==> src/rtl/i2c_slave_regfile.sv <==
// I2C slave with a NUM_REGS x 8 register file shared with a host port; SCL/SDA are oversampled,
// synchronised and glitch-filtered on clk. START/STOP override every state; sda_oe moves only on SCL falls.
module i2c_slave_regfile #(
  parameter int NUM_REGS   = 16,
  parameter int FILTER_LEN = 3,
  localparam int PW        = $clog2(NUM_REGS)
) (
  input  logic          clk,
  input  logic          rst_n,
  input  logic [6:0]    slave_addr,
  input  logic          scl_i,
  input  logic          sda_i,
  output logic          sda_oe,
  input  logic          host_we,
  input  logic [PW-1:0] host_addr,
  input  logic [7:0]    host_wdata,
  output logic [7:0]    host_rdata,
  output logic          wr_valid,
  output logic [PW-1:0] wr_addr,
  output logic [7:0]    wr_data,
  output logic          busy
);

  typedef enum logic [3:0] {
    IDLE, ADDR, ADDR_ACK, REG, REG_ACK, WDATA, WDATA_ACK, RDATA, RDATA_ACK, IGNORE
  } state_t;

  state_t state, state_nxt;

  // Index 1 carries SCL, index 0 carries SDA.
  logic [1:0] sync1, sync2, filt, filt_d;
  logic [3:0] cnt [2];

  always_ff @(posedge clk or negedge rst_n) begin
    if (!rst_n) begin
      sync1  <= 2'b11;
      sync2  <= 2'b11;
      filt   <= 2'b11;
      filt_d <= 2'b11;
      cnt[0] <= '0;
      cnt[1] <= '0;
    end else begin
      sync1  <= {scl_i, sda_i};
      sync2  <= sync1;
      filt_d <= filt;
      for (int i = 0; i < 2; i++) begin
        if (sync2[i] == filt[i]) begin
          cnt[i] <= '0;
        end else if (cnt[i] == 4'(FILTER_LEN - 1)) begin
          filt[i] <= sync2[i];
          cnt[i]  <= '0;
        end else begin
          cnt[i] <= cnt[i] + 4'd1;
        end
      end
    end
  end

  logic scl_rise, scl_fall, start_det, stop_det, sda_f;
  assign sda_f     = filt[0];
  assign scl_rise  = filt[1] & ~filt_d[1];
  assign scl_fall  = ~filt[1] & filt_d[1];
  assign start_det = filt[1] & filt_d[1] & filt_d[0] & ~filt[0];
  assign stop_det  = filt[1] & filt_d[1] & ~filt_d[0] & filt[0];

  logic [7:0]    regs [NUM_REGS];
  logic [7:0]    shift, byte_in;
  logic [2:0]    bit_cnt;
  logic [PW-1:0] ptr;
  logic          rw, ack_phase;
  logic          last_bit, addr_match, is_ack, i2c_we, rd_load;

  assign byte_in    = {shift[6:0], sda_f};
  assign last_bit   = (bit_cnt == 3'd7);
  assign addr_match = (byte_in[7:1] == slave_addr) && (byte_in[7:1] != 7'd0);
  assign is_ack     = state inside {ADDR_ACK, REG_ACK, WDATA_ACK, RDATA_ACK};

  always_ff @(posedge clk or negedge rst_n) begin
    if (!rst_n) state <= IDLE;
    else        state <= state_nxt;
  end

  // ACK states span two SCL falls: the first drives/releases, the second (after ack_phase) exits.
  always_comb begin
    state_nxt = state;
    i2c_we    = 1'b0;
    rd_load   = 1'b0;
    if (start_det) begin
      state_nxt = ADDR;
    end else if (stop_det) begin
      state_nxt = IDLE;
    end else begin
      case (state)
        ADDR:      if (scl_rise && last_bit) state_nxt = addr_match ? ADDR_ACK : IGNORE;
        ADDR_ACK:  if (scl_fall && ack_phase) begin
                     state_nxt = rw ? RDATA : REG;
                     rd_load   = rw;
                   end
        REG:       if (scl_rise && last_bit) state_nxt = REG_ACK;
        REG_ACK:   if (scl_fall && ack_phase) state_nxt = WDATA;
        WDATA:     if (scl_rise && last_bit) begin
                     state_nxt = WDATA_ACK;
                     i2c_we    = 1'b1;
                   end
        WDATA_ACK: if (scl_fall && ack_phase) state_nxt = WDATA;
        RDATA:     if (scl_rise && last_bit) state_nxt = RDATA_ACK;
        RDATA_ACK: if (scl_rise && sda_f) begin
                     state_nxt = IGNORE;
                   end else if (scl_fall && ack_phase) begin
                     state_nxt = RDATA;
                     rd_load   = 1'b1;
                   end
        default: ;
      endcase
    end
  end

  always_ff @(posedge clk or negedge rst_n) begin
    if (!rst_n) begin
      shift     <= '0;
      bit_cnt   <= '0;
      ptr       <= '0;
      rw        <= 1'b0;
      ack_phase <= 1'b0;
      sda_oe    <= 1'b0;
      busy      <= 1'b0;
      wr_valid  <= 1'b0;
      wr_addr   <= '0;
      wr_data   <= '0;
    end else begin
      wr_valid <= i2c_we;
      if (start_det || stop_det) begin
        bit_cnt   <= '0;
        ack_phase <= 1'b0;
        sda_oe    <= 1'b0;
        if (stop_det) busy <= 1'b0;
      end else begin
        if (state_nxt != state)      ack_phase <= 1'b0;
        else if (is_ack && scl_rise) ack_phase <= 1'b1;
        if (scl_rise && (state inside {ADDR, REG, WDATA, RDATA})) begin
          bit_cnt <= bit_cnt + 3'd1;
          if (state != RDATA) shift <= byte_in;
        end
        if (state == ADDR && scl_rise && last_bit) begin
          rw <= byte_in[0];
          if (addr_match) busy <= 1'b1;
        end
        if (state == REG && scl_rise && last_bit) ptr <= byte_in[PW-1:0];
        if (i2c_we) begin
          ptr     <= ptr + PW'(1);
          wr_addr <= ptr;
          wr_data <= byte_in;
        end
        // The outgoing byte is a private copy, so host writes cannot disturb it mid-shift.
        if (rd_load) begin
          shift  <= regs[ptr];
          sda_oe <= ~regs[ptr][7];
          ptr    <= ptr + PW'(1);
        end else if (scl_fall) begin
          case (state)
            ADDR_ACK, REG_ACK, WDATA_ACK: sda_oe <= ~ack_phase;
            RDATA: begin
              sda_oe <= ~shift[6];
              shift  <= {shift[6:0], 1'b0};
            end
            default: sda_oe <= 1'b0;
          endcase
        end
      end
    end
  end

  // Same-index collision: the bus write takes the slot, the host write is dropped.
  always_ff @(posedge clk or negedge rst_n) begin
    if (!rst_n) begin
      for (int i = 0; i < NUM_REGS; i++) regs[i] <= 8'h00;
      host_rdata <= 8'h00;
    end else begin
      if (i2c_we) regs[ptr] <= byte_in;
      if (host_we && !(i2c_we && host_addr == ptr)) regs[host_addr] <= host_wdata;
      host_rdata <= regs[host_addr];
    end
  end

endmodule

==> config.mk <==
export PLATFORM = asap7
export DESIGN_NAME = i2c_slave_regfile
export DESIGN_NICKNAME = d
export VERILOG_FILES = /design/src/rtl/i2c_slave_regfile.sv
export SDC_FILE = /design/constraint.sdc
export NUM_CORES = 1
export LEC_CHECK = 0
export CORE_MARGIN = 1.2
export CORE_UTILIZATION = 65
export CORNER = TC
export CTS_BUF_LIST = BUFx8_ASAP7_75t_R
export DETAILED_ROUTE_END_ITERATION = 7
export DONT_BUFFER_PORTS = 1
export GPL_TIMING_DRIVEN = 0
export MAX_ROUTING_LAYER = M5
export PLACE_DENSITY_LB_ADDON = 0.3
export RECOVER_POWER = 25
export SYNTH_ARGS = -nofsm -noshare
export SYNTH_HDL_FRONTEND = slang
export SYNTH_SLANG_ARGS = --single-unit
==> constraint.sdc <==
# times in ps, capacitances in fF
create_clock -name clk -period 850 [get_ports clk]
set_input_delay 170 -clock clk [delete_from_list [all_inputs] [get_ports clk]]
set_output_delay 170 -clock clk [all_outputs]
set_load 0.5 [all_outputs]
**After elaboration in Yosys (flattened, before gate mapping)**

Index checks and enable logic that the tools add are counted.

- Bits in latches: 0
- Register bits after elaboration: 188
- Output and inout bits: 23
- Memories kept: 0
- Word-level logic and storage cells: 175
- Bits of input ports: 24
- Bits in writable memories: 0
- ROM bits: 0

- Bitwise gates (word level): 19
- Order comparisons: 4
- Reductions and logical operators: 33
- Equality and inequality tests: 18
- Mux-type cells: 62
- Shifts and indexed selects: 0
- Multiply operators: 0
- Divide/modulo/power cells: 0
- Add/sub/neg operators: 4

Operators by type and width:

| cell | number |
|---|---|
| bitwise mux 128 bit | 2 |
| two-way mux 128 bit | 2 |
| two-way mux 8 bit | 11 |
| two-way mux 4 bit | 18 |
| binary-select mux 8 bit (select 4 bit) | 2 |
| demux 8 bit (select 4 bit) | 2 |
| case mux 4 bit (7 select lines) | 1 |
| two-way mux 1 bit | 19 |
| equality test 4 x 2 -> 1 bit (second input constant) | 4 |
| equality test 4 x 3 -> 1 bit (second input constant) | 4 |
| logical AND 1 bit | 14 |
| adder 4 x 1 -> 4 bit (second input constant) | 3 |
| greater-or-equal comparator 5 bit (second input constant) | 2 |
| < comparator 5 x 1 -> 1 bit (second input constant) | 2 |
| inverter 1 bit | 10 |
| inverter 4 -> 5 bit | 2 |
| AND reduction 2 bit | 5 |
| two-way mux 3 bit | 3 |
| nonzero test 3 bit | 3 |
| nonzero test 4 bit | 2 |
| bitwise AND 1 bit | 7 |
| equality test 7 bit | 1 |
| nonzero test 7 bit | 1 |
| nonzero test 2 bit | 3 |
| other kinds (15) | 17 |

**Logic depth before layout (Yosys ltp)**

Gate-level depths: netlist of run 1.

- Depth after elaboration: 11
- Mapped depth: 9
- Gate-level depth less buffers: 6

**Least setup slack after synthesis of run 1**

No wires, ideal clock.

- Path kind: input to register
- Start point: input host_addr[1]
- End point: register regs[32] (netlist bit)
- Data required time: 831.1 ps
- Library setup time: 18.9 ps
- Arrival: 398.3 ps
- Slack: 432.8 ps
- Path buffers: 3
- Stages on the path: 9
- Path through: BUFx3 -> XNOR2x1 -> OR4x1 -> OA31x2 -> AND3x2 -> BUFx6f -> BUFx12f -> AOI21x1 -> AO21x2

- Longest elaborated chain between the ends: 7
- Elaborated cells on any way between the ends: 12
- Classes of those cells: 2 x order compare; 1 x eq/ne; 4 x mux; 1 x bitwise; 4 x reduce/logical

RTL lines:

| what | RTL line | RTL |
|---|---|---|
| start, declared | 15 | `input logic [PW-1:0] host_addr,` |
| inverter 4 -> 5 bit (implied by the code) | 180 | `if (host_we && !(i2c_we && host_addr == ptr)) regs[host_addr] <= host_wdata;` |
| greater-or-equal comparator 5 bit (implied by the code) / < comparator 5 x 1 -> 1 bit (equally long branches) | 180 |  |
| logical AND 1 bit (implied by the code) | 180 |  |
| two-way mux 8 bit (implied by the code) | 180 |  |
| demux 8 bit (select 4 bit) | 180 |  |
| bitwise mux 128 bit | 180 |  |
| two-way mux 128 bit (*) | 180 |  |
| end signal, assigned by index | 179 | `if (i2c_we) regs[ptr] <= byte_in;` |
| end signal, assigned by index | 180 |  |
| end, declared | 66 | `logic [7:0] regs [NUM_REGS];` |

Every way passes the cells marked *; elsewhere a longest branch is shown, timed or not.
A chain may end at the register's enable or synchronous reset.

**Final worst setup path of run 1**

- Start point: input host_addr[0]
- End point: register regs[6] (netlist bit)

The elaborated chain is that of the path after synthesis.

==> impl_metrics.toml, run 1 <==
[status]
status = "finished with violations"
violations = "slew limit"

[global_routing]
grt_pass1_wl_um = 7910
grt_pass1_vias = 13363
grt.total_usage = 0.236
overflow = 0
grt_max_degree = 188

[logic_synthesis]
synth_cells = 1325
avgSynthCellArea_sq_um = 0.135
synthDistinctLibCells = 44
synth-seq-cells = 187
yosysSeqAreaShare = 0.397
synth.most_common_cell = "DFFASRHQNx1"
yosysTopAreaCell = "DFFASRHQNx1"
synthFlopType = "DFFASRHQNx1"
synth_top_area_frac = 0.397
ys_top_cells_by_count = "187 x DFFASRHQNx1, 181 x INVx1, 145 x AND3x1"
async_flop_share = 1.00
yosys-top-cells-area = "DFFASRHQNx1 40%, AO221x1 9.9%, OA211x2 7.2%"
synth_area_sq_um = 179
yosysWarnings = 1

[route]
routed-wl-m4_um = 1220
firstDrtPassIters = 5
drt-initial-drc-count = 817
drc = 0
ant_nets = 0
route.m3.wl_um = 2600
via_per_inst = 9.41
wirelength_um = 5530
wl_per_cell_um = 3.33
wl_m2_um = 1320
vias = 15649

[pwr]
power.density_nw_per_um2 = 4190
leakage_nw = 136
ir_drop_v = 0.00251

[clocking]
clk-insertion-delay-late_ps = 70
cts_root_buf = "BUFx8"
cts_resized = 0
cts_tree = "built"
cts_htree_levels = 4
clk_path_buf_depth = 2
hold_buffers = 0
path_clk_slew_ps = 21
cts_setup_buffers = 0
cts_made_buffers = 17
cts_sinks = 187

[placement]
post-place-ws_ps = 395
port-buffer-count = 0
dp.final_hpwl_um = 3880
gp_congestion = 0.802

[final_layout]
nets = 1554
regArea_sq_um = 70.9
num_antenna_cells = 0
drive_gt1_frac = 0.244
utilization = 0.732
syn_to_final_growth_pct = 9.58
fillers = 1342
multi_input_area_sq_um = 89.7

[sta]
worst_pin_slew_ps = 334
hold_violations = 0
slew_viol_final = 40
timing.final.ws_setup_ps = 457
setup_tns_ps = 0
setup_violations = 0
fin_crit_ps = 393
finClkSkew_ps = 6.14
slew_headroom = -0.0445
fin_crit_sh = 0.462
fmax_ghz = 2.55
rsz0062_at_grt = "no"
holdWs_ps = 44.2

[job]
cap_violations = 0

[critical_path]
critPathArrivalTime_ps = 442
cp-end-kind = "flop"
worstPathMaxFanout = 10
crit_type = "input port to flop"
critical_path_required_ps = 899
reg2reg_slack_ps = 476
critPathLaunchType = "input port"

[floorplan]
dieArea_sq_um = 360
io_pins = 47
coreArea_sq_um = 268
rows = 60
start_util = 0.668
die_h_um = 19.0
die_w_um = 19.0

[min_path]
min_path_type = "flop to flop"
## state kept, by name, summed over array words and instances (netlist names)
name	cells
rw	1
sync1	2
filt	2
state	4
busy	1
wr_data	8
sync2	2
shift	7
wr_addr	4
ptr	4
filt_d	2
wr_valid	1
host_rdata	8
ack_phase	1
sda_oe	1
cnt	8
regs	128
bit_cnt	3
## kinds of logic after synthesis
family | Yosys count | share of synthesized area
AND/OR/NAND/NOR | 407 | 0.205
other | 1 | 0.000245
AO/OA/AOI/OAI | 412 | 0.281
buffers and inverters | 300 | 0.101
XOR/XNOR | 18 | 0.0164
flip-flops | 187 | 0.397
## final timing paths
kind / startpoint / endpoint / cells after the start
hold / removal: sync1[1] / sync2[1] / 1
hold reg to reg: sync1[1] / sync2[1] / 1
min in group asynchronous: rst_n / cnt[2] / 0
setup reg to reg: filt_d[1] / regs[6] / 8
max in group asynchronous: rst_n / regs[99] / 0
setup / recovery: host_addr[0] / regs[6] / 9
## cell usage in the layout (no fill, tap or decap), drive strengths merged, types with 4 or more instances in the layout
cell type,synthesis,layout
AND2,29,29
AND3,146,146
AND4,18,18
AND5,7,7
AO21,75,75
AO221,121,121
AO32,26,26
AOI21,16,16
BUF,115,134
CKINVDC,0,4
DFFASRHQN,187,187
INV,185,194
NAND2,119,119
NOR2,26,26
OA21,37,37
OA211,110,110
OA221,4,4
OAI21,9,9
OR2,6,6
OR3,48,48
OR4,5,5
TIEHI,1,187
XNOR2,12,12
XOR2,6,6
## metrics by stage
step,total power [mW],instance area (sq um),std cells
after floorplan,0.563,187,1511
after CTS,0.809,196,1663
final,0.821,196,1663
after global routing,0.836,196,1663
after global placement,0.612,190,1631
after detailed placement,0.618,190,1631
## worst max-delay path: stages
cell and delay (ps):
BUFx3 25, XNOR2x1 26, OR4x1 40, OA31x2 34, AND3x2 26, BUFx6f 22, BUFx12f 22, AOI21x1 31
AO21x2 34
## per-layer routing
metal,share of wire,GRT usage
M2,0.24,0.381
M4,0.22,0.0735
M5,0.072,0.0725
M6,0,-
M3,0.47,0.363
M7,0,-
## cell type report
cell class | count | area share
clock inverter | 13 | 0.0115
clock buffer | 19 | 0.0170
buffer | 115 | 0.0502
sequential | 187 | 0.362
inverter | 185 | 0.0418
multi-input combinational | 837 | 0.458
tie | 187 | 0.0418
tap | 120 | 0.0179
## report_power, final
part / leakage [nW] / internal [mW] / switching (mW)
combinational: 99.6 / 0.131 / 0.170
sequential: 30.3 / 0.276 / 0.0451
clock: 6.47 / 0.0863 / 0.112
(Power assumes the default switching activity.)
==> run 2, diff against run 1 <==
CORE_UTILIZATION = 59   (was 65)
clock period = 320 ps   (was 850 ps; I/O delays follow)
==> impl_metrics.toml, run 2 (same netlist as run 1, synthesis figures left out) <==
[critical_path]
rr_worst_depth = 7
regToRegEndpoint = "regs[62]"
cp_slowest_cell = "DFFASRHQNx1"
crit_buf_inv = 4
cp-end-kind = "flop"
critPathArrivalTime_ps = 392
crit_path_start = "ptr[1]"
worstPathMaxFanout = 10
r2r_start = "ptr[1]"
critPathTopFamily = "buffers and inverters"
critical_path_required_ps = 370
reg2reg_slack_ps = -22
cp_cell_sequence = "BUFx3, BUFx4f, BUFx4f, BUFx3, AND5x1, AOI21x1, AO221x1"
crit_path_end = "regs[62]"
path_depth = 7
crit_path_max_incr_delay_ps = 63
critPathLaunchType = "flop"
crit_type = "flop to flop"

[sta]
fin_crit_ps = 342
finClkSkew_ps = 8.80
rsz0062_at_grt = "yes"
fin_crit_sh = 1.07
fmax_ghz = 2.93
setup_tns_ps = -1607
holdWs_ps = 5.52
worst_pin_slew_ps = 187
setup_violations = 130
hold_violations = 0
slew_headroom = 0.416
timing.final.ws_setup_ps = -21.8
slew_viol_final = 0

[clocking]
cts_tree = "built"
clk_path_buf_depth = 2
cts_made_buffers = 17
cts_htree_levels = 4
clk-insertion-delay-late_ps = 72
cts_root_buf = "BUFx8"
cts_sinks = 187
path_clk_slew_ps = 27

[final_layout]
nets = 1584
syn_to_final_growth_pct = 12.6
drive_gt1_frac = 0.266
final_cell_mix = "187 x DFFASRHQNx1, 187 x TIEHIx1, 180 x INVx1"
fillers = 1510
top_register = "regs"
largest_reg_flops = 128
final_cell_area_sq_um = 201
num_antenna_cells = 0

[route]
drt-initial-drc-count = 789
firstDrtPassIters = 4
ant_nets = 0
wirelength_um = 5680
drc = 0
via_per_inst = 9.29
wl_per_cell_um = 3.34
vias = 15776

[floorplan]
start_util = 0.606
io_pins = 47
coreArea_sq_um = 295
die_w_um = 19.8
rows = 63
dieArea_sq_um = 392
die_h_um = 19.8

[global_routing]
grt_pass1_vias = 13250
grt_max_degree = 188
overflow = 0
grt_pass1_wl_um = 8010
grt.total_usage = 0.222

[placement]
dpl_cell_area_sq_um = 191
post-place-ws_ps = -41.0
dp.final_hpwl_um = 3950
gp_congestion = 0.754
port-buffer-count = 0

[job]
cap_violations = 0

[pwr]
power.density_nw_per_um2 = 11100
leakage_nw = 146
power_mw = 2.23
ir_drop_v = 0.00517

[status]
violations = "setup timing"
status = "finished with violations"

[min_path]
min_path_type = "input port to flop"
-- run 2: cell types whose count changed in the layout (fill, tap and decap cells not counted), moves of 3 or more --
cell / previous run / this run
BUFx3: 9 / 34
BUFx2: 89 / 81
AND3x1: 145 / 138
AND3x4: 0 / 4
BUFx4f: 1 / 5
AND3x2: 1 / 4
AND4x2: 1 / 4
BUFx12f: 1 / 4
BUFx6f: 15 / 18
-- run 2: cell type report --
type / count / area (sq um) / share of cell area
multi-input cells: 838 / 90.5 / 0.450
flip-flops and latches: 187 / 70.9 / 0.352
plain buffers: 114 / 10.6 / 0.0529
inverters: 185 / 8.27 / 0.0411
tie cells: 187 / 8.18 / 0.0406
well taps: 126 / 3.67 / 0.0183
repair buffers: 30 / 3.37 / 0.0167
clock buffers: 17 / 2.97 / 0.0148
clock inverters: 15 / 2.74 / 0.0136
-- run 2: routing by layer --
layer,wire (um),up-vias,GRT usage,share of wire
M7,0,-,-,0
M6,0,0,-,0
M5,356,0,0.0651,0.063
M4,1250,356,0.0692,0.22
M3,2660,2231,0.340,0.47
M2,1410,8112,0.364,0.25
M1,-,5077,-,-
-- run 2: worst min-delay path by stage --
stage | startpoint | end | slack, ps | cells after the start
after floorplan | rst_n | filt[0] | 37 | 0
after global placement | rst_n | cnt[2] | 48 | 0
after detailed placement | rst_n | cnt[2] | 47 | 0
after CTS | scl_i | sync1[1] | 9 | 2
after global routing | scl_i | sync1[1] | 5 | 2
final | scl_i | sync1[1] | 6 | 2
-- run 2: repair_timing --
item,CTS,global route
setup endpoints to repair,138,144
hold buffers,5,1
endpoints found under the hold margin,189,19
cloned,0,4
pin swaps,124,39
setup buffers,15,4
-- run 2: through the flow --
stage / utilization / std cells
after floorplan: - / 1511
after global placement: 0.646 / 1637
after detailed placement: 0.646 / 1637
after CTS: 0.675 / 1689
after global routing: 0.682 / 1699
final: 0.682 / 1699
-- run 2: power breakdown --
part,internal [mW],switching [mW],leakage [nW]
clock network,0.216,0.309,6.44
logic,0.372,0.479,110
registers,0.733,0.116,30.3
total,1.32,0.904,146
-- run 2: worst reg2reg max path, stage by stage (launching register included) --
cell,delay [ps]
DFFASRHQNx1,63
BUFx3,36
BUFx4f,40
BUFx4f,36
BUFx3,39
AND5x1,34
AOI21x1,36
AO221x1,41
==> run 3, diff against run 2 <==
HOLD_SLACK_MARGIN = 15.0   (was default)
SETUP_SLACK_MARGIN = 15.0   (was default)
==> impl_metrics.toml, run 3 (same netlist as run 1, synthesis figures left out) <==
[clocking]
cts_root_buf = "BUFx8"
cts_made_buffers = 17
cts_tree = "built"
path_clk_slew_ps = 21
clk-insertion-delay-late_ps = 71
cts_sinks = 187
clk_path_buf_depth = 2
cts_htree_levels = 4

[pwr]
leakage_nw = 161
power.density_nw_per_um2 = 10600
ir_drop_v = 0.00441

[final_layout]
top_register = "regs"
largest_reg_flops = 128
syn_to_final_growth_pct = 15.4
nets = 1617
num_antenna_cells = 0
fillers = 1470
drive_gt1_frac = 0.282
final_cell_mix = "187 x DFFASRHQNx1, 187 x TIEHIx1, 182 x INVx1"
post_layout_nonfiller_instances = 1731

[route]
vias = 16210
wl_per_cell_um = 3.35
firstDrtPassIters = 6
wirelength_um = 5800
drt-initial-drc-count = 857
ant_nets = 0
via_per_inst = 9.36
drc = 0

[min_path]
holdCritStartpoint = "host_wdata[7]"
worstHoldPathCells = 2
min_path_type = "input port to flop"
hold_end = "regs[39]"

[critical_path]
critPathLaunchType = "flop"
critical_path_required_ps = 369
worstPathMaxFanout = 8
rr_worst_depth = 7
reg2reg_slack_ps = -24
cp-end-kind = "flop"
r2r_start = "ptr[1]"
regToRegEndpoint = "regs[49]"
critPathArrivalTime_ps = 393
crit_type = "flop to flop"

[placement]
port-buffer-count = 0
placed_cells = 1637
gp_congestion = 0.751
post-place-ws_ps = -35.0
dp.final_hpwl_um = 3910

[sta]
timing.final.ws_setup_ps = -23.9
setup_violations = 134
slew_viol_final = 0
fmax_ghz = 2.91
fin_crit_sh = 1.07
hold_violations = 0
rsz0062_at_grt = "yes"
fin_crit_ps = 344
worst_pin_slew_ps = 215
finClkSkew_ps = 7.06
slew_headroom = 0.330

[global_routing]
grt_pass1_vias = 13122
grt.total_usage = 0.226
grt_pass1_wl_um = 8140
overflow = 0
grt_max_degree = 188

[job]
cap_violations = 0

[floorplan]
die_h_um = 19.8
die_w_um = 19.8
io_pins = 47
start_util = 0.606
dieArea_sq_um = 392
rows = 63
coreArea_sq_um = 295

[status]
violations = "setup timing"
status = "finished with violations"
-- run 3: changes by cell type in the layout (fill, tap and decap cells not counted), moves of 3 or more --
cell     change
AND2x2       -5
AND2x4       +5
BUFx12f     +17
BUFx2       +15
BUFx3        +5
INVx4        +4
INVx8        -3
-- run 3: worst max-delay path, stage by stage (launching register included) --
cell,delay [ps]
DFFASRHQNx1,76
XNOR2x1,30
OR4x1,47
OA31x2,37
AND3x1,29
BUFx6f,24
AOI22x1,38
AO221x1,38
-- run 3: routing by layer --
layer	vias to the layer above	global-route usage	routed length, um
M1	5139	-	-
M2	8498	0.385	1500
M3	2260	0.356	2780
M4	313	0.0631	1240
M5	0	0.0469	276
M6	0	-	0
M7	-	-	0
-- run 3: repair_timing --
| action | CTS | global route |
|---|---|---|
| pin swaps | 26 | 13 |
| endpoints found under the hold margin | 201 | 55 |
| hold buffers | 14 | 10 |
| endpoints found under the setup margin | 149 | 150 |
| cloned | 6 | 1 |
| setup buffers | 20 | 11 |
-- run 3: power breakdown --
part           internal (mW)  leakage (nW)  total, mW  switching (mW)
logic                  0.382           125      0.866           0.484
registers              0.734          30.3      0.847           0.113
clock network          0.201          5.47      0.473           0.271
-- run 3: worst max path at each step --
stage,from,endpoint,slack (ps),cells past startpoint
final,ptr[1],regs[49],-24,7
after global routing,ptr[2],regs[38],-22,9
after CTS,ptr[2],regs[38],-15,9
after detailed placement,filt_d[1],regs[92],-35,8
after global placement,filt_d[1],regs[38],-34,8
after floorplan,filt_d[1],regs[32],1,8
-- run 3: stage by stage --
stage                     TNS [ps]   util  hold WS [ps]  total power, mW  area (sq um)
after detailed placement     -3641  0.650          47.2             1.64           192
after CTS                     -544  0.688          15.0             2.14           203
final                        -2220  0.700          18.8             2.19           206
after global routing         -2037  0.700          15.3             2.23           206
after global placement       -3374  0.650          47.5             1.63           192
after floorplan                  0      -          37.3             1.50           188
-- run 3: final cells by class --
cell class	count	area, sq um	area share
clock inverter	14	1.63	0.00792
buffer	114	13.1	0.0636
sequential	187	70.9	0.344
tie	187	8.18	0.0396
multi-input combinational	837	91.0	0.441
clock buffer	17	2.97	0.0144
inverter	185	8.28	0.0401
timing repair buffer	64	6.50	0.0315
tap	126	3.67	0.0178
